This design was run with modified .lib files in place of the original ASAP7 PDK's. Gate delays, capacitances and power were changed (see the excerpt below), so these are not the results of the original ASAP7. The PDK's .lef, .gds and wire RC files are unchanged.

--- config.mk ---
export PLATFORM = asap7
export DESIGN_NAME = fifo_write_arbiter
export DESIGN_NICKNAME = d
export VERILOG_FILES = /design/src/rtl/fifo_write_arbiter_pkg.sv /design/src/rtl/fifo_write_arbiter_rr_pick.sv /design/src/rtl/fifo_write_arbiter.sv
export SDC_FILE = /design/constraint.sdc
export NUM_CORES = 1
export LEC_CHECK = 0
export ABC_AREA = 0
export BUFFER_PORTS_ARGS = -buffer_cell BUFx2_ASAP7_75t_R
export CAP_MARGIN = 5
export CORE_ASPECT_RATIO = 1.75
export CORE_MARGIN = 1
export CORE_UTILIZATION = 40
export CORNER = TC
export CTS_BUF_LIST = BUFx8_ASAP7_75t_R
export DETAILED_ROUTE_END_ITERATION = 10
export GPL_TIMING_DRIVEN = 0
export PLACE_DENSITY_LB_ADDON = 0.1
export RECOVER_POWER = 50
export SETUP_SLACK_MARGIN = 30.0
export SKIP_LAST_GASP = 1
export SLEW_MARGIN = 40
export SYNTH_ARGS = -nofsm -noshare
export SYNTH_HDL_FRONTEND = slang
export SYNTH_SLANG_ARGS = --single-unit
export TC_NLDM_LIB_FILES = /design/modified/asap7sc7p5t_AO_RVT_TT_nldm_211120.lib /design/modified/asap7sc7p5t_INVBUF_RVT_TT_nldm_220122.lib /design/modified/asap7sc7p5t_OA_RVT_TT_nldm_211120.lib /design/modified/asap7sc7p5t_SIMPLE_RVT_TT_nldm_211120.lib /design/modified/asap7sc7p5t_SEQ_RVT_TT_nldm_220123.lib
export TNS_END_PERCENT = 100
--- constraint.sdc ---
# times in ps, capacitances in fF
create_clock -name w_clk -period 490 [get_ports w_clk]
set_input_delay 49 -clock w_clk [delete_from_list [all_inputs] [get_ports w_clk]]
set_output_delay 49 -clock w_clk [all_outputs]
set_load 0.5 [all_outputs]
--- src/rtl/fifo_write_arbiter_pkg.sv ---
// Shared types and helpers for the FIFO write-port arbiter.
package fifo_arb_pkg;

  typedef enum logic {
    IDLE = 1'b0,
    OWN  = 1'b1
  } arb_state_t;

  // Index width that stays legal (>=1) even for degenerate counts.
  function automatic int idx_w(input int n);
    return (n < 2) ? 1 : $clog2(n);
  endfunction

endpackage

--- src/rtl/fifo_write_arbiter_rr_pick.sv ---
// Combinational round-robin picker: first eligible index at or after rr_ptr_i,
// wrapping N-1 -> 0.
module rr_pick
  import fifo_arb_pkg::*;
#(
  parameter int N = 4,
  localparam int IW = idx_w(N)
) (
  input  logic [N-1:0]  eligible_i,
  input  logic [IW-1:0] rr_ptr_i,
  output logic          any_o,
  output logic [IW-1:0] winner_o
);

  int idx;

  // Scan from the farthest offset down so the nearest eligible index wins last.
  always_comb begin
    any_o    = 1'b0;
    winner_o = '0;
    idx      = 0;
    for (int k = N - 1; k >= 0; k--) begin
      idx = int'(rr_ptr_i) + k;
      if (idx >= N) idx = idx - N;
      if (eligible_i[idx]) begin
        any_o    = 1'b1;
        winner_o = IW'(idx);
      end
    end
  end

endmodule

--- src/rtl/fifo_write_arbiter.sv ---
// Round-robin arbiter with bounded burst ownership sharing one async-FIFO write port;
// grant, w_en and data_in are combinational and always respect full.
module fifo_write_arbiter
  import fifo_arb_pkg::*;
#(
  parameter int N     = 4,
  parameter int WIDTH = 8,
  parameter int BURST = 4,
  parameter int CNT_W = 16
) (
  input  logic                 w_clk,
  input  logic                 w_rst,
  input  logic [N-1:0]         req,
  input  logic [N*WIDTH-1:0]   req_data,
  input  logic [N-1:0]         req_mask,
  input  logic                 full,
  output logic [N-1:0]         gnt,
  output logic                 w_en,
  output logic [WIDTH-1:0]     data_in,
  output logic                 owner_vld,
  output logic [idx_w(N)-1:0]  owner_id,
  output logic [CNT_W-1:0]     stall_cnt
);

  localparam int IW = idx_w(N);
  localparam int BW = idx_w(BURST + 1);

  arb_state_t       state_q, state_d;
  logic [IW-1:0]    rr_ptr_q, rr_ptr_d;
  logic [IW-1:0]    owner_q, owner_d;
  logic [BW-1:0]    beat_q, beat_d;
  logic [CNT_W-1:0] stall_q, stall_d;

  logic [N-1:0]     eligible;
  logic [N-1:0]     gnt_c;
  logic             any;
  logic [IW-1:0]    winner;
  logic [WIDTH-1:0] data_c;

  function automatic logic [IW-1:0] inc_wrap(input logic [IW-1:0] x);
    return (int'(x) == N - 1) ? '0 : x + 1'b1;
  endfunction

  assign eligible = req & req_mask;

  rr_pick #(.N(N)) u_pick (
    .eligible_i (eligible),
    .rr_ptr_i   (rr_ptr_q),
    .any_o      (any),
    .winner_o   (winner)
  );

  always_comb begin
    state_d  = state_q;
    rr_ptr_d = rr_ptr_q;
    owner_d  = owner_q;
    beat_d   = beat_q;
    stall_d  = stall_q;
    gnt_c    = '0;

    if (|eligible && full && (stall_q != '1)) stall_d = stall_q + 1'b1;

    case (state_q)
      IDLE: begin
        if (any && !full) begin
          gnt_c[winner] = 1'b1;
          if (BURST == 1) begin
            rr_ptr_d = inc_wrap(winner);
          end else begin
            owner_d = winner;
            beat_d  = BW'(1);
            state_d = OWN;
          end
        end
      end
      OWN: begin
        if (eligible[owner_q]) begin
          // Owner keeps the lock across full cycles; only a drop releases it early.
          if (!full) begin
            gnt_c[owner_q] = 1'b1;
            beat_d         = beat_q + 1'b1;
            if (beat_q == BW'(BURST - 1)) begin
              rr_ptr_d = inc_wrap(owner_q);
              state_d  = IDLE;
            end
          end
        end else begin
          rr_ptr_d = inc_wrap(owner_q);
          state_d  = IDLE;
        end
      end
      default: state_d = IDLE;
    endcase
  end

  always_comb begin
    data_c = '0;
    for (int i = 0; i < N; i++) begin
      if (gnt[i]) data_c = req_data[i*WIDTH +: WIDTH];
    end
  end

  assign gnt       = w_rst ? '0 : gnt_c;
  assign w_en      = |gnt;
  assign data_in   = data_c;
  assign owner_vld = (state_q == OWN);
  assign owner_id  = owner_q;
  assign stall_cnt = stall_q;

  always_ff @(posedge w_clk) begin
    if (w_rst) begin
      state_q  <= IDLE;
      rr_ptr_q <= '0;
      owner_q  <= '0;
      beat_q   <= '0;
      stall_q  <= '0;
    end else begin
      state_q  <= state_d;
      rr_ptr_q <= rr_ptr_d;
      owner_q  <= owner_d;
      beat_q   <= beat_d;
      stall_q  <= stall_d;
    end
  end

endmodule

--- asap7_excerpts/config.mk ---
# Some lines of asap7/config.mk
# The design's config.mk overrides what is set with ?=.
export DONT_USE_CELLS          = *x1p*_ASAP7* *xp*_ASAP7*
export DONT_USE_CELLS          += SDF* ICG*
export IO_PLACER_H             ?= M4
export IO_PLACER_V             ?= M5
export MIN_ROUTING_LAYER       ?= M2
export MIN_CLK_ROUTING_LAYER   ?= M4
export MAX_ROUTING_LAYER       ?= M7
--- asap7_excerpts/tech.lef ---
# Some lines of asap7/lef/asap7_tech_1x_201209.lef
LAYER M2
  TYPE ROUTING ;
  DIRECTION HORIZONTAL ;
  WIDTH 0.018 ;
  PITCH 0.045 0.036 ;
END M2
LAYER M3
  TYPE ROUTING ;
  DIRECTION VERTICAL ;
  PITCH 0.036 ;
  WIDTH 0.018 ;
END M3
LAYER M4
  TYPE ROUTING ;
  DIRECTION HORIZONTAL ;
  PITCH 0.048 ;
  WIDTH 0.024 ;
END M4
LAYER M5
  TYPE ROUTING ;
  DIRECTION VERTICAL ;
  PITCH 0.048 ;
  WIDTH 0.024 ;
END M5
LAYER M6
  TYPE ROUTING ;
  DIRECTION HORIZONTAL ;
  PITCH 0.064 ;
  WIDTH 0.032 ;
END M6
LAYER M7
  TYPE ROUTING ;
  DIRECTION VERTICAL ;
  PITCH 0.064 ;
  WIDTH 0.032 ;
  TYPE ROUTING ;
  DIRECTION VERTICAL ;
END M7
# Some lines of asap7/lef/asap7sc7p5t_28_R_1x_220121a.lef
SITE asap7sc7p5t
  CLASS CORE ;
  SIZE 0.054 BY 0.270 ;
END asap7sc7p5t
--- asap7_excerpts/setRC.tcl ---
# Some lines of asap7/setRC.tcl
# Resistance in kohm and capacitance in fF, per um of wire. Final timing uses extracted values instead.
set_layer_rc -layer M2 -resistance 4.62311E-02 -capacitance 1.84542E-01
set_layer_rc -layer M3 -resistance 3.63251E-02 -capacitance 1.53955E-01
set_layer_rc -layer M4 -resistance 2.03083E-02 -capacitance 1.89434E-01
set_layer_rc -layer M5 -resistance 1.93005E-02 -capacitance 1.71593E-01
set_layer_rc -layer M6 -resistance 1.18619E-02 -capacitance 1.76146E-01
set_layer_rc -layer M7 -resistance 1.25311E-02 -capacitance 1.47030E-01
set_wire_rc -signal -resistance 3.23151E-02 -capacitance 1.73323E-01
set_wire_rc -clock -resistance 5.13971E-02 -capacitance 1.44549E-01
--- asap7_excerpts/modified/cells.lib ---
/* Modified .lib (not the original ASAP7 values) */
/* An excerpt, not the whole library; the values are the modified ones that the flow read. It holds,
   for a selection of cell families, the type with the most total area after synthesis. Some cells
   of the worst setup path after layout are included. Delay tables are given for some arcs of that
   path, cut to the rows and columns near its slews and loads. Of an arc's conditions, only those
   that set its delay on the path are kept. Further tables are examples, with their first few index
   points only. All files have the units and conditions of the first. Everything else is left out.
   */
/* /design/modified/asap7sc7p5t_AO_RVT_TT_nldm_211120.lib (modified) */
library (asap7sc7p5t_AO_RVT_TT_nldm_211120) {
  delay_model : table_lookup;
  capacitive_load_unit (1,ff);
  leakage_power_unit : "1pW";
  time_unit : "1ps";
  voltage_unit : "1V";
  input_threshold_pct_fall : 50;
  input_threshold_pct_rise : 50;
  nom_voltage : 0.7;
  output_threshold_pct_fall : 50;
  output_threshold_pct_rise : 50;
  slew_lower_threshold_pct_fall : 10;
  slew_lower_threshold_pct_rise : 10;
  slew_upper_threshold_pct_fall : 90;
  slew_upper_threshold_pct_rise : 90;
  lu_table_template (delay_template_7x7_x1) {
    variable_1 : input_net_transition;
    variable_2 : total_output_net_capacitance;
  }
  cell (AO221x1_ASAP7_75t_R) {
    area : 0.1458;
    pin (Y) {
      direction : output;
      function : "(A1 * A2) + (B1 * B2) + (C)";
      max_capacitance : 46.08;
      timing () {
        related_pin : "A1";
        timing_sense : positive_unate;
        timing_type : combinational;
        when : "(A2 * B1 * !B2 * !C)";
        cell_fall (delay_template_7x7_x1) {
          index_1 ("10, 20");
          index_2 ("0.72, 1.44");
          values ( \
            "25.5064, 28.5416", \
            "27.257, 30.3056" \
          );
        }
      }
    }
    pin (A1) {
      direction : input;
      capacitance : 0.372809;
      rise_capacitance : 0.367288;
      fall_capacitance : 0.372809;
    }
    pin (A2) {
      direction : input;
      capacitance : 0.345709;
      rise_capacitance : 0.34396;
      fall_capacitance : 0.345709;
    }
    pin (B1) {
      direction : input;
      capacitance : 0.40909;
      rise_capacitance : 0.40894;
      fall_capacitance : 0.40909;
    }
    pin (B2) {
      direction : input;
      capacitance : 0.383114;
      rise_capacitance : 0.383114;
      fall_capacitance : 0.37873;
    }
    pin (C) {
      direction : input;
      capacitance : 0.38051;
      rise_capacitance : 0.375449;
      fall_capacitance : 0.38051;
    }
  }
  cell (AO32x1_ASAP7_75t_R) {
    area : 0.11664;
    leakage_power () {
      value : 74.9372;
    }
    pin (Y) {
      direction : output;
      function : "(A1 * A2 * A3) + (B1 * B2)";
      max_capacitance : 46.08;
    }
    pin (A1) {
      direction : input;
      capacitance : 0.396895;
      rise_capacitance : 0.393824;
      fall_capacitance : 0.396895;
    }
    pin (A2) {
      direction : input;
      capacitance : 0.329329;
      rise_capacitance : 0.329329;
      fall_capacitance : 0.326414;
    }
    pin (A3) {
      direction : input;
      capacitance : 0.367608;
      rise_capacitance : 0.367608;
      fall_capacitance : 0.36423;
    }
    pin (B1) {
      direction : input;
      capacitance : 0.35001;
      rise_capacitance : 0.35001;
      fall_capacitance : 0.349999;
    }
    pin (B2) {
      direction : input;
      capacitance : 0.316895;
      rise_capacitance : 0.316895;
      fall_capacitance : 0.312424;
    }
  }
}
/* /design/modified/asap7sc7p5t_INVBUF_RVT_TT_nldm_220122.lib (modified) */
library (asap7sc7p5t_INVBUF_RVT_TT_nldm_211120) {
  lu_table_template (delay_template_7x7_x1) {
    variable_1 : input_net_transition;
    variable_2 : total_output_net_capacitance;
  }
  cell (BUFx2_ASAP7_75t_R) {
    area : 0.0729;
    leakage_power () {
      value : 84.5841;
    }
    pin (Y) {
      direction : output;
      function : "A";
      max_capacitance : 92.16;
    }
    pin (A) {
      direction : input;
      capacitance : 0.379338;
      rise_capacitance : 0.379338;
      fall_capacitance : 0.379303;
    }
  }
  cell (BUFx4f_ASAP7_75t_R) {
    area : 0.11664;
    pin (Y) {
      direction : output;
      function : "A";
      max_capacitance : 184.32;
      timing () {
        related_pin : "A";
        timing_sense : positive_unate;
        timing_type : combinational;
        cell_rise (delay_template_7x7_x1) {
          index_1 ("10, 20, 40");
          index_2 ("2.88, 5.76");
          values ( \
            "12.8798, 15.2414", \
            "15.2271, 17.56", \
            "18.8536, 21.2597" \
          );
        }
      }
    }
    pin (A) {
      direction : input;
      capacitance : 0.712975;
      rise_capacitance : 0.712975;
      fall_capacitance : 0.712662;
    }
  }
  cell (INVx1_ASAP7_75t_R) {
    area : 0.04374;
    leakage_power () {
      value : 38.8807;
    }
    pin (Y) {
      direction : output;
      function : "!A";
      max_capacitance : 46.08;
      timing () {
        related_pin : "A";
        timing_sense : negative_unate;
        timing_type : combinational;
        cell_fall (delay_template_7x7_x1) {
          index_1 ("5, 10");
          index_2 ("0.72, 1.44");
          values ( \
            "6.36549, 8.89999", \
            "8.1758, 10.7692" \
          );
        }
      }
    }
    pin (A) {
      direction : input;
      capacitance : 0.607529;
      rise_capacitance : 0.607529;
      fall_capacitance : 0.607254;
    }
  }
}
/* /design/modified/asap7sc7p5t_OA_RVT_TT_nldm_211120.lib (modified) */
library (asap7sc7p5t_OA_RVT_TT_nldm_211120) {
  lu_table_template (delay_template_7x7_x1) {
    variable_1 : input_net_transition;
    variable_2 : total_output_net_capacitance;
  }
  power_lut_template (power_template_7x7_x1) {
    variable_1 : input_transition_time;
    variable_2 : total_output_net_capacitance;
  }
  cell (OA211x2_ASAP7_75t_R) {
    area : 0.11664;
    leakage_power () {
      value : 91.8987;
    }
    pin (Y) {
      direction : output;
      function : "(A1 * B * C) + (A2 * B * C)";
      max_capacitance : 92.16;
      timing () {
        related_pin : "A1";
        timing_sense : positive_unate;
        timing_type : combinational;
        cell_rise (delay_template_7x7_x1) {
          index_1 ("5, 10, 20");
          index_2 ("1.44, 2.88");
          values ( \
            "15.1085, 17.513", \
            "15.9178, 18.3252", \
            "17.6953, 20.094" \
          );
        }
      }
      internal_power () {
        related_pin : "C";
        when : "(!A1 * A2 * B)";
        rise_power (power_template_7x7_x1) {
          index_1 ("5, 10");
          index_2 ("1.44, 2.88");
          values ( \
            "0.131365, 0.13568", \
            "0.129989, 0.134401" \
          );
        }
      }
    }
    pin (A1) {
      direction : input;
      capacitance : 0.400235;
      rise_capacitance : 0.396161;
      fall_capacitance : 0.400235;
    }
    pin (A2) {
      direction : input;
      capacitance : 0.423865;
      rise_capacitance : 0.423654;
      fall_capacitance : 0.423865;
    }
    pin (B) {
      direction : input;
      capacitance : 0.322926;
      rise_capacitance : 0.322926;
      fall_capacitance : 0.31779;
    }
    pin (C) {
      direction : input;
      capacitance : 0.331652;
      rise_capacitance : 0.331652;
      fall_capacitance : 0.324602;
    }
  }
}
/* /design/modified/asap7sc7p5t_SIMPLE_RVT_TT_nldm_211120.lib (modified) */
library (asap7sc7p5t_SIMPLE_RVT_TT_nldm_211120) {
  lu_table_template (delay_template_7x7_x1) {
    variable_1 : input_net_transition;
    variable_2 : total_output_net_capacitance;
  }
  power_lut_template (power_template_7x7_x1) {
    variable_1 : input_transition_time;
    variable_2 : total_output_net_capacitance;
  }
  cell (AND3x1_ASAP7_75t_R) {
    area : 0.08748;
    leakage_power () {
      value : 112.851;
    }
    pin (Y) {
      direction : output;
      function : "(A * B * C)";
      max_capacitance : 46.08;
      internal_power () {
        related_pin : "C";
        rise_power (power_template_7x7_x1) {
          index_1 ("5, 10, 20");
          index_2 ("0.72, 1.44, 2.88");
          values ( \
            "0.0874963, 0.091313, 0.0954153", \
            "0.0846191, 0.0882609, 0.0923878", \
            "0.0803773, 0.0836815, 0.0857315" \
          );
        }
      }
    }
    pin (A) {
      direction : input;
      capacitance : 0.548472;
      rise_capacitance : 0.547865;
      fall_capacitance : 0.548472;
    }
    pin (B) {
      direction : input;
      capacitance : 0.514304;
      rise_capacitance : 0.514304;
      fall_capacitance : 0.503224;
    }
    pin (C) {
      direction : input;
      capacitance : 0.51363;
      rise_capacitance : 0.51363;
      fall_capacitance : 0.501528;
    }
  }
  cell (AND5x1_ASAP7_75t_R) {
    area : 0.11664;
    pin (Y) {
      direction : output;
      function : "(A * B * C * D * E)";
      max_capacitance : 368.64;
      timing () {
        related_pin : "C";
        timing_sense : positive_unate;
        timing_type : combinational;
        cell_fall (delay_template_7x7_x1) {
          index_1 ("20, 40");
          index_2 ("5.76, 11.52");
          values ( \
            "42.5428, 61.1505", \
            "49.1957, 67.8115" \
          );
        }
      }
    }
    pin (A) {
      direction : input;
      capacitance : 0.479372;
      rise_capacitance : 0.477595;
      fall_capacitance : 0.479372;
    }
    pin (B) {
      direction : input;
      capacitance : 0.434926;
      rise_capacitance : 0.434926;
      fall_capacitance : 0.424991;
    }
    pin (C) {
      direction : input;
      capacitance : 0.434063;
      rise_capacitance : 0.434063;
      fall_capacitance : 0.423044;
    }
    pin (D) {
      direction : input;
      capacitance : 0.435401;
      rise_capacitance : 0.435401;
      fall_capacitance : 0.423398;
    }
    pin (E) {
      direction : input;
      capacitance : 0.469672;
      rise_capacitance : 0.469672;
      fall_capacitance : 0.456737;
    }
  }
  cell (NAND2x1_ASAP7_75t_R) {
    area : 0.08748;
    leakage_power () {
      value : 93.0602;
    }
    pin (Y) {
      direction : output;
      function : "(!A) + (!B)";
      max_capacitance : 46.08;
      timing () {
        related_pin : "A";
        timing_sense : negative_unate;
        timing_type : combinational;
        cell_rise (delay_template_7x7_x1) {
          index_1 ("5, 10, 20");
          index_2 ("0.72, 1.44");
          values ( \
            "9.96202, 12.8076", \
            "11.6088, 14.5478", \
            "15.1207, 18.0043" \
          );
        }
      }
    }
    pin (A) {
      direction : input;
      capacitance : 0.782245;
      rise_capacitance : 0.782245;
      fall_capacitance : 0.753637;
    }
    pin (B) {
      direction : input;
      capacitance : 0.782361;
      rise_capacitance : 0.781186;
      fall_capacitance : 0.782361;
    }
  }
  cell (NOR2x1_ASAP7_75t_R) {
    area : 0.08748;
    leakage_power () {
      value : 88.6278;
    }
    pin (Y) {
      direction : output;
      function : "(!A * !B)";
      max_capacitance : 46.08;
      timing () {
        related_pin : "A";
        timing_sense : negative_unate;
        timing_type : combinational;
        cell_rise (delay_template_7x7_x1) {
          index_1 ("5, 10");
          index_2 ("0.72, 1.44, 2.88");
          values ( \
            "9.78094, 12.7377, 18.5626", \
            "11.3655, 14.3456, 20.2008" \
          );
        }
      }
    }
    pin (A) {
      direction : input;
      capacitance : 0.86117;
      rise_capacitance : 0.828819;
      fall_capacitance : 0.86117;
    }
    pin (B) {
      direction : input;
      capacitance : 0.874775;
      rise_capacitance : 0.874775;
      fall_capacitance : 0.872651;
    }
  }
  cell (OR3x2_ASAP7_75t_R) {
    area : 0.10206;
    pin (Y) {
      direction : output;
      function : "(A) + (B) + (C)";
      max_capacitance : 92.16;
      timing () {
        related_pin : "A";
        timing_sense : positive_unate;
        timing_type : combinational;
        cell_fall (delay_template_7x7_x1) {
          index_1 ("5, 10, 20");
          index_2 ("1.44, 2.88, 5.76");
          values ( \
            "17.9871, 20.2728, 23.9121", \
            "18.5697, 20.8507, 24.4929", \
            "19.9973, 22.2759, 25.9206" \
          );
        }
      }
    }
    pin (A) {
      direction : input;
      capacitance : 0.532314;
      rise_capacitance : 0.532314;
      fall_capacitance : 0.531645;
    }
    pin (B) {
      direction : input;
      capacitance : 0.496001;
      rise_capacitance : 0.485767;
      fall_capacitance : 0.496001;
    }
    pin (C) {
      direction : input;
      capacitance : 0.522423;
      rise_capacitance : 0.512006;
      fall_capacitance : 0.522423;
    }
  }
  cell (OR4x1_ASAP7_75t_R) {
    area : 0.10206;
    leakage_power () {
      value : 75.5029;
    }
    pin (Y) {
      direction : output;
      function : "(A) + (B) + (C) + (D)";
      max_capacitance : 46.08;
    }
    pin (A) {
      direction : input;
      capacitance : 0.536558;
      rise_capacitance : 0.536558;
      fall_capacitance : 0.533248;
    }
    pin (B) {
      direction : input;
      capacitance : 0.496669;
      rise_capacitance : 0.486967;
      fall_capacitance : 0.496669;
    }
    pin (C) {
      direction : input;
      capacitance : 0.492999;
      rise_capacitance : 0.483326;
      fall_capacitance : 0.492999;
    }
    pin (D) {
      direction : input;
      capacitance : 0.510509;
      rise_capacitance : 0.499313;
      fall_capacitance : 0.510509;
    }
  }
  cell (XNOR2x2_ASAP7_75t_R) {
    area : 0.16038;
    leakage_power () {
      value : 274.383;
    }
    pin (Y) {
      direction : output;
      function : "(A * B) + (!A * !B)";
      max_capacitance : 92.16;
      timing () {
        related_pin : "A";
        timing_sense : positive_unate;
        timing_type : combinational;
        when : "B";
        cell_rise (delay_template_7x7_x1) {
          index_1 ("5, 10");
          index_2 ("1.44, 2.88");
          values ( \
            "20.5566, 24.0258", \
            "21.6404, 25.1092" \
          );
        }
      }
    }
    pin (A) {
      direction : input;
      capacitance : 0.700312;
      rise_capacitance : 0.697243;
      fall_capacitance : 0.700312;
    }
    pin (B) {
      direction : input;
      capacitance : 0.677051;
      rise_capacitance : 0.677051;
      fall_capacitance : 0.601754;
    }
  }
}
/* /design/modified/asap7sc7p5t_SEQ_RVT_TT_nldm_220123.lib (modified) */
library (asap7sc7p5t_SEQ_RVT_TT_nldm_220123) {
  lu_table_template (delay_template_7x7) {
    variable_1 : input_net_transition;
    variable_2 : total_output_net_capacitance;
  }
  power_lut_template (passive_power_template_7x1) {
    variable_1 : input_transition_time;
  }
  cell (DFFHQNx1_ASAP7_75t_R) {
    area : 0.2916;
    leakage_power () {
      value : 153.924;
    }
    pin (QN) {
      direction : output;
      function : "IQN";
      max_capacitance : 46.08;
      timing () {
        related_pin : "CLK";
        timing_sense : non_unate;
        timing_type : rising_edge;
        cell_rise (delay_template_7x7) {
          index_1 ("10, 20");
          index_2 ("0.72, 1.44, 2.88");
          values ( \
            "30.139, 33.1636, 38.0852", \
            "32.1592, 35.1846, 40.1057" \
          );
        }
      }
    }
    pin (CLK) {
      direction : input;
      capacitance : 0.450999;
      rise_capacitance : 0.450744;
      fall_capacitance : 0.450999;
      internal_power () {
        when : "(!D * !QN)";
        fall_power (passive_power_template_7x1) {
          index_1 ("5, 10");
          values ( \
            "0.4935, 0.490548" \
          );
        }
      }
    }
    pin (D) {
      direction : input;
      capacitance : 0.530881;
      rise_capacitance : 0.530881;
      fall_capacitance : 0.527921;
    }
    ff (IQN,IQNN) {
      clocked_on : "CLK";
      next_state : "!D";
    }
  }
}
The following results are with the modified .lib, not the original.
Word level (Yosys, flattened, before mapping)
Cells that the tools add are included.
Widths: inputs -> output; s select.
Storage, ports and cells
  flip-flop bits (word level): 24
  output and inout bits: 32
  word-level logic and storage cells: 100
Cells by class
  bitwise gates (word level): 2
  equality and inequality tests: 8
  $add $sub $neg: 10
  multiplexer cells: 52
  magnitude comparators: 12
  reductions and logical operators: 11
Operator list (count)
  $lt 32x4->1 const B: 4
  $mux 32: 4
  $ge 32x4->1 const B: 3
  $sub 32x4->32 const B: 3
  $mux 8: 4
  $mux 1: 19
  $add 16x1->16 const B: 1
  $mux 2: 8
  $mux 4: 4
  $ne 16x16->1 const B: 1
  $bmux 1 s2: 5
  $mux 3: 3
  $pmux 4 s2: 1
  $reduce_or 4->1: 2
  $add 2x2->3 const B: 2
  $lt 2x3->1 const B: 2
  $ne 2x2->1 const B: 3
  $pmux 3 s2: 1
  $reduce_and 3->1: 2
  $logic_and 1x1->1: 5
  $and 4x4->4: 1
  $demux 1 s2: 2
  $ge 2x1->1 const B: 2
  $ne 2x1->1 const B: 2
  11 further kinds: 11

Depth between registers and ports, before layout
  word-level depth: 21
  mapped depth: 8
  gate-level depth less buffers: 6

By module
Synthesis repeated with hierarchy kept, for this count alone.
Second synthesis, totals
  cells, all modules: 236
  area, all modules: 27.542 um^2
By module, submodules not included
  fifo_write_arbiter: cells each 221, area each 26.142 um^2, times used 1, seq. area each 6.998 um^2
  rr_pick: cells each 15, area each 1.400 um^2, times used 1, seq. area each 0.000 um^2

Least setup slack after synthesis
Ideal clock, no wire load.
  path type: input -> output
  from: input req[1]
  to: output data_in[1]
  data arrival time: 193.6 ps
  path slack: 247.4 ps
  required time: 441.0 ps
  stages: 7
  path buffers: 1
  cell sequence: AND2x4 AO221x1 AOI22x1 BUFx6f AND5x1 OR4x1 OR3x2
On the way
  word-level cells in the longest chain between the ends: 19
Ends and longest elaborated chain
  from (decl): line fifo_write_arbiter.sv:13  | input logic [N-1:0] req,
  $and 4x4->4 *: line fifo_write_arbiter.sv:44  | assign eligible = req & req_mask;
  $bmux 1 s2: line fifo_write_arbiter_rr_pick.sv:25  | if (eligible_i[idx]) begin
  $mux 1 (not written as such) (2 in a row): line fifo_write_arbiter_rr_pick.sv:25
  $mux 2 (4 in a row): line fifo_write_arbiter_rr_pick.sv:25
  $lt 2x3->1 (not written as such) or $ge 2x1->1 (tied branches): line fifo_write_arbiter.sv:66  | gnt_c[winner] = 1'b1;
  $logic_and 1x1->1 (not written as such): line fifo_write_arbiter.sv:66
  $mux 1 (not written as such): line fifo_write_arbiter.sv:66
  $demux 1 s2: line fifo_write_arbiter.sv:66
  $mux 4: line fifo_write_arbiter.sv:65  | if (any && !full) begin
  $pmux 4 s2 *: line fifo_write_arbiter.sv:63  | case (state_q)
  $mux 4 *: line fifo_write_arbiter.sv:103  | assign gnt = w_rst ? '0 : gnt_c;
  $mux 8 (3 in a row): line fifo_write_arbiter.sv:99  | if (gnt[i]) data_c = req_data[i*WIDTH +: WIDTH];
  $mux 8 *: line fifo_write_arbiter.sv:99
  to (decl): line fifo_write_arbiter.sv:19  | output logic [WIDTH-1:0] data_in,
Every way passes the cells marked *; elsewhere a longest branch is shown, timed or not. The select of a mux whose other input is x is not followed.

Worst setup path in the final report
  from: register rr_ptr_q[0]
  to: output data_in[5]
On the way
  word-level cells in the longest chain between the ends: 21
Ends and longest elaborated chain
  from (decl): line fifo_write_arbiter.sv:29  | logic [IW-1:0] rr_ptr_q, rr_ptr_d;
  from (signal assigned): line fifo_write_arbiter.sv:119  | rr_ptr_q <= rr_ptr_d;
  $add 2x2->3: line fifo_write_arbiter_rr_pick.sv:23  | idx = int'(rr_ptr_i) + k;
  $sub 32x4->32 or $ge 32x4->1 (tied branches): line fifo_write_arbiter_rr_pick.sv:24  | if (idx >= N) idx = idx - N;
  $mux 32: line fifo_write_arbiter_rr_pick.sv:24
  $bmux 1 s2: line fifo_write_arbiter_rr_pick.sv:25
  $mux 1 (not written as such) (2 in a row): line fifo_write_arbiter_rr_pick.sv:25
  $mux 2 (4 in a row): line fifo_write_arbiter_rr_pick.sv:25
  $lt 2x3->1 (not written as such) or $ge 2x1->1 (tied branches): line fifo_write_arbiter.sv:66
  $logic_and 1x1->1 (not written as such): line fifo_write_arbiter.sv:66
  $mux 1 (not written as such): line fifo_write_arbiter.sv:66
  $demux 1 s2: line fifo_write_arbiter.sv:66
  $mux 4 *: line fifo_write_arbiter.sv:65
  $pmux 4 s2 *: line fifo_write_arbiter.sv:63
  $mux 4 *: line fifo_write_arbiter.sv:103
  $mux 8 (3 in a row): line fifo_write_arbiter.sv:99
  $mux 8 *: line fifo_write_arbiter.sv:99
Marks and branches as above.

Use of the excerpt's cells after synthesis
Cells by type
  DFFHQNx1: count 24, area of all instances 6.998 um^2
  AND3x1: count 33, area of all instances 2.887 um^2
  AND5x1: count 16, area of all instances 1.866 um^2
  OA211x2: count 14, area of all instances 1.633 um^2
  OR4x1: count 13, area of all instances 1.327 um^2
  INVx1: count 28, area of all instances 1.225 um^2
  BUFx2: count 14, area of all instances 1.021 um^2
  AO32x1: count 8, area of all instances 0.933 um^2
  NAND2x1: count 10, area of all instances 0.875 um^2
  OR3x2: count 8, area of all instances 0.816 um^2
  XNOR2x2: count 5, area of all instances 0.802 um^2
  NOR2x1: count 7, area of all instances 0.612 um^2
  BUFx4f: count 4, area of all instances 0.467 um^2
  AO221x1: count 1, area of all instances 0.146 um^2
  other types (22): count 79, area of all instances 9.287 um^2
  all cells: count 264, area of all instances 30.895 um^2

Slew, load and delay along the final worst setup path
Extracted parasitics: loads include the wires, and delays are computed at the effective capacitance, not at the whole load.
Start of the path
  path type: register -> output
  launch clock arrival: 31.5 ps
Arc by arc
  DFFHQNx1: arc CLK -> QN, transitions rise -> rise, input wire delay 0.0 ps, slew at the input 11.9 ps, output load 0.73 fF, cell delay 30.6 ps
  BUFx4f: arc A -> Y, transitions rise -> rise, input wire delay 0.0 ps, slew at the input 10.9 ps, output load 4.19 fF, cell delay 14.0 ps
  INVx1: arc A -> Y, transitions rise -> fall, input wire delay 0.3 ps, slew at the input 9.8 ps, output load 1.15 fF, cell delay 9.6 ps
  AO221x1: arc A1 -> Y, transitions fall -> fall, input wire delay 0.1 ps, slew at the input 11.1 ps, output load 1.40 fF, cell delay 28.5 ps
  AO22x1: arc B1 -> Y, transitions fall -> fall, input wire delay 0.2 ps, slew at the input 14.4 ps, output load 1.18 fF, cell delay 25.2 ps
  BUFx2: arc A -> Y, transitions fall -> fall, input wire delay 0.1 ps, slew at the input 12.2 ps, output load 7.05 fF, cell delay 21.3 ps
  AND5x1: arc C -> Y, transitions fall -> fall, input wire delay 2.3 ps, slew at the input 22.8 ps, output load 0.59 fF, cell delay 26.7 ps
  OR4x1: arc C -> Y, transitions fall -> fall, input wire delay 0.0 ps, slew at the input 8.2 ps, output load 1.95 fF, cell delay 23.5 ps
  OR3x2: arc A -> Y, transitions fall -> fall, input wire delay 0.5 ps, slew at the input 13.1 ps, output load 0.42 fF, cell delay 17.4 ps
  BUFx2: arc A -> Y, transitions fall -> fall, input wire delay 0.0 ps, slew at the input 5.9 ps, output load 0.70 fF, cell delay 12.2 ps
End of the path
  data arrival time: 244.1 ps
  required time: 441.0 ps
  path slack: 196.9 ps

The following results are with the modified .lib, not the original.
==> qor.yml <==
critical_path:
  end_kind: "output pin"
  crit_chain: "BUFx4f > INVx1 > AO221x1 > AO22x1 > BUFx2 > AND5x1 > OR4x1 > OR3x2 > BUFx2"
  critPathKind: "reg2out"
  ff2ff_setup_slack_ps: 289
  cp_common_cell: "BUFx2"
  crit_arrival_ps: 244
  critPathRequiredTime_ps: 441
  crit_fanout: 10
  slowest_delay_ps: 31
  slowest_stage: "DFFHQNx1"
  cp-start-kind: "flip-flop"
power_and_ir_drop:
  comb_power_share_pct: 31.3
  leakage_nw: 29.38
  p_seq_share_pct: 43.7
  p_per_area_nw_per_um2: 3157
  p_switching_uw: 42.94
  ir_drop_mv: 1.093
  p_int_uw: 80.52
  switching_share_pct: 34.77
  pwr-share-clk_pct: 25.0
route:
  vias: 2793
  firstDrtPassIters: 4
  vias_per_cell: 6.572
  wl_per_cell_um: 1.878
  routed_wl_um: 798
  drc_errors: 0
  drt_iter0_drc: 40
  antenna_left: 0
floorplan:
  ios: 75
  die_area_um2: 117.8
  die_h_um: 13.63
  die_x_um: 8.643
  coreArea_um2: 74.71
  rows: 42
  start_util_pct: 41.35
job:
  cap_viol_max_count: 0
finish:
  areaGrowthSynthToFinish_pct: 26.62
  antennaDiodeCount: 0
  nets: 385
  layout-drive-gt1-share_pct: 46.33
  layoutNonFillerInstCount: 425
grt:
  use_m2_pct: 14.17
  track_usage_pct: 8.439
  grt_pass1_wl_um: 1259
  gr-usage-m3_pct: 20.15
  first_global_vias: 2792
  grt_max_degree: 15
  busiest_layer: "M3"
  grtUsagem4_pct: 2.136
  overflow: 0
clock_network:
  post_cts_resized: 0
  clock_path_buffers: 2
  cts.sinks: 24
  cts_tree: "done"
  post-cts-setup-buffers: 0
  root_buffer: "BUFx8"
  postCtsHoldBufs: 0
  insertion_delay_ps: 32
  cts_inserted_buffers: 3
  clk_pin_slew_ps: 13
  cts_htree_levels: 1
sta:
  setup_violations: 0
  finalCritPeriodShare_pct: 59.81
  fin_crit_ps: 293.1
  setup_tns_ps: 0
  max-slew-margin-rel_pct: 79.96
  max_freq_mhz: 3412
  rsz0062_at_grt: "no"
  finalHoldViolations: 0
  fin_skew_ps: 1.596
  maxSlewViolCount: 0
  fin_ws_ps: 196.9
  whs_ps: 34.93
  worst_pin_slew_ps: 64.11
synthesis:
  ys_types: 36
  syn-instance-count: 264
  synth_nets: 307
  synth_seq_cells: 24
  seq_area_frac_synth_pct: 22.65
  yosys_warnings: 1
  avgSynthCellArea_um2: 0.1170
  netlist_area_um2: 30.90
place:
  dp_cells: 421
  hpwl_um: 641.3
  gp_congestion: 0.5343
  place_worst_setup_slack_ps: 205.5
  port_buffers: 73
min_path:
  hold_class: "reg2reg"
run_status:
  status: "completed"
[worst max-delay path: cells and delay by family, from the launching register on]
family	cells	cell delay (ps)
flops	1	31
buf+inv	4	57
simple gates	3	68
compound gates	2	54
[metal layers]
| metal | wire length, µm | part of all wire (%) |
|---|---|---|
| M7 | 0 | 0 |
| M3 | 442 | 55 |
| M5 | 44 | 5.5 |
| M4 | 61 | 7.6 |
| M2 | 250 | 31 |
| M6 | 0 | 0 |
[state kept, by name, summed over array words and instances, names as in the netlist]
register   cells
rr_ptr_q       2
owner_id       2
owner_vld      1
stall_cnt     16
beat_q         3
[power by group through the flow]
stage / Sequential (mW) / Combinational [mW] / Clock, mW
2_1_floorplan: 0.0552 / 0.0273 / 0
3_3_place_gp: 0.0554 / 0.0390 / 0
3_5_place_dp: 0.0554 / 0.0390 / 0
4_1_cts: 0.0540 / 0.0392 / 0.0318
5_1_grt: 0.0541 / 0.0409 / 0.0334
6_report: 0.0540 / 0.0386 / 0.0309
[final cells by class]
cell class | instances | area (µm²)
Sequential cell | 24 | 6.998
Clock buffer | 3 | 0.5249
Buffer | 25 | 2.318
Multi-Input combinational cell | 186 | 20.16
Clock inverter | 1 | 0.07290
Tap cell | 84 | 2.449
Timing Repair Buffer | 73 | 5.322
Fill cell | 459 | 35.59
Inverter | 29 | 1.268
[cells in the mapped netlist]
| cell type | n | share of area, % |
|---|---|---|
| BUFx6f | 6 | 2.8 |
| NAND2x1 | 10 | 2.8 |
| NOR2x1 | 7 | 2.0 |
| OR2x2 | 2 | 0.57 |
| OR5x1 | 4 | 1.5 |
| BUFx3 | 1 | 0.28 |
| AO22x1 | 3 | 1.3 |
| OAI21x1 | 7 | 2.6 |
| AND2x4 | 2 | 0.94 |
| AND4x1 | 2 | 0.66 |
| AND2x2 | 7 | 2.0 |
| OA21x2 | 8 | 2.6 |
| AO32x1 | 8 | 3.0 |
| AO21x1 | 2 | 0.57 |
| AO31x2 | 1 | 0.76 |
| AND3x1 | 33 | 9.3 |
| AND5x1 | 16 | 6.0 |
| OA211x2 | 14 | 5.3 |
| INVx1 | 28 | 4.0 |
| XNOR2x2 | 5 | 2.6 |
| XNOR2x1 | 2 | 1.1 |
| INVx2 | 1 | 0.19 |
| AOI21x1 | 6 | 2.3 |
| AOI211x1 | 3 | 1.7 |
| AOI22x1 | 1 | 0.47 |
| AOI221x1 | 1 | 0.66 |
| OR3x1 | 9 | 2.5 |
| AND4x2 | 9 | 3.4 |
| BUFx4f | 4 | 1.5 |
| OR3x2 | 8 | 2.6 |
| NOR3x1 | 1 | 0.52 |
| OR4x1 | 13 | 4.3 |
| BUFx2 | 14 | 3.3 |
| DFFHQNx1 | 24 | 23 |
| NAND3x1 | 1 | 0.52 |
| AO221x1 | 1 | 0.47 |
[placed cells by master (no fill, tap or decap), types with 3 or more instances in the layout]
master    count
AND2x2        7
AND3x1       33
AND4x2        9
AND5x1       16
AO22x1        3
AO32x1        8
AOI211x1      3
AOI21x1       6
BUFx2        90
BUFx4f        3
BUFx6f        5
BUFx8         3
DFFHQNx1     24
INVx1        29
NAND2x1      10
NOR2x1        7
OA211x2      14
OA21x2        8
OAI21x1       7
OR3x1         9
OR3x2         8
OR4x1        13
OR5x1         4
XNOR2x2       5
[through the flow]
step / power [mW] / instance area [µm²] / util, %
3_3_place_gp: 0.09442 / 38.67 / 51.76
6_report: 0.1235 / 39.12 / 52.36
5_1_grt: 0.1283 / 39.12 / 52.36
2_1_floorplan: 0.08242 / 30.90 / -
3_5_place_dp: 0.09435 / 38.67 / 51.76
4_1_cts: 0.1250 / 39.26 / 52.56
[cells by family (layout without fill, tap and decap cells)]
logic type / Yosys count / after routing / synth area share, %
xor gates and xnor gates: 7 / 7 / 3.728
AOI/OAI and AO/OA: 55 / 55 / 21.76
and+or+nand+nor: 124 / 124 / 39.78
buffers and inverters: 54 / 131 / 12.08
DFF: 24 / 24 / 22.65
[worst paths after layout]
path	startpoint	cells past startpoint	to
worst max-delay path	rr_ptr_q[0]	9	data_in[5]
worst min-delay path	stall_cnt[15]	1	stall_cnt[14]
worst max register to register	stall_cnt[1]	6	stall_cnt[8]
worst min register to register	stall_cnt[15]	1	stall_cnt[14]
No activity file was read; power rests on OpenSTA's default activity.
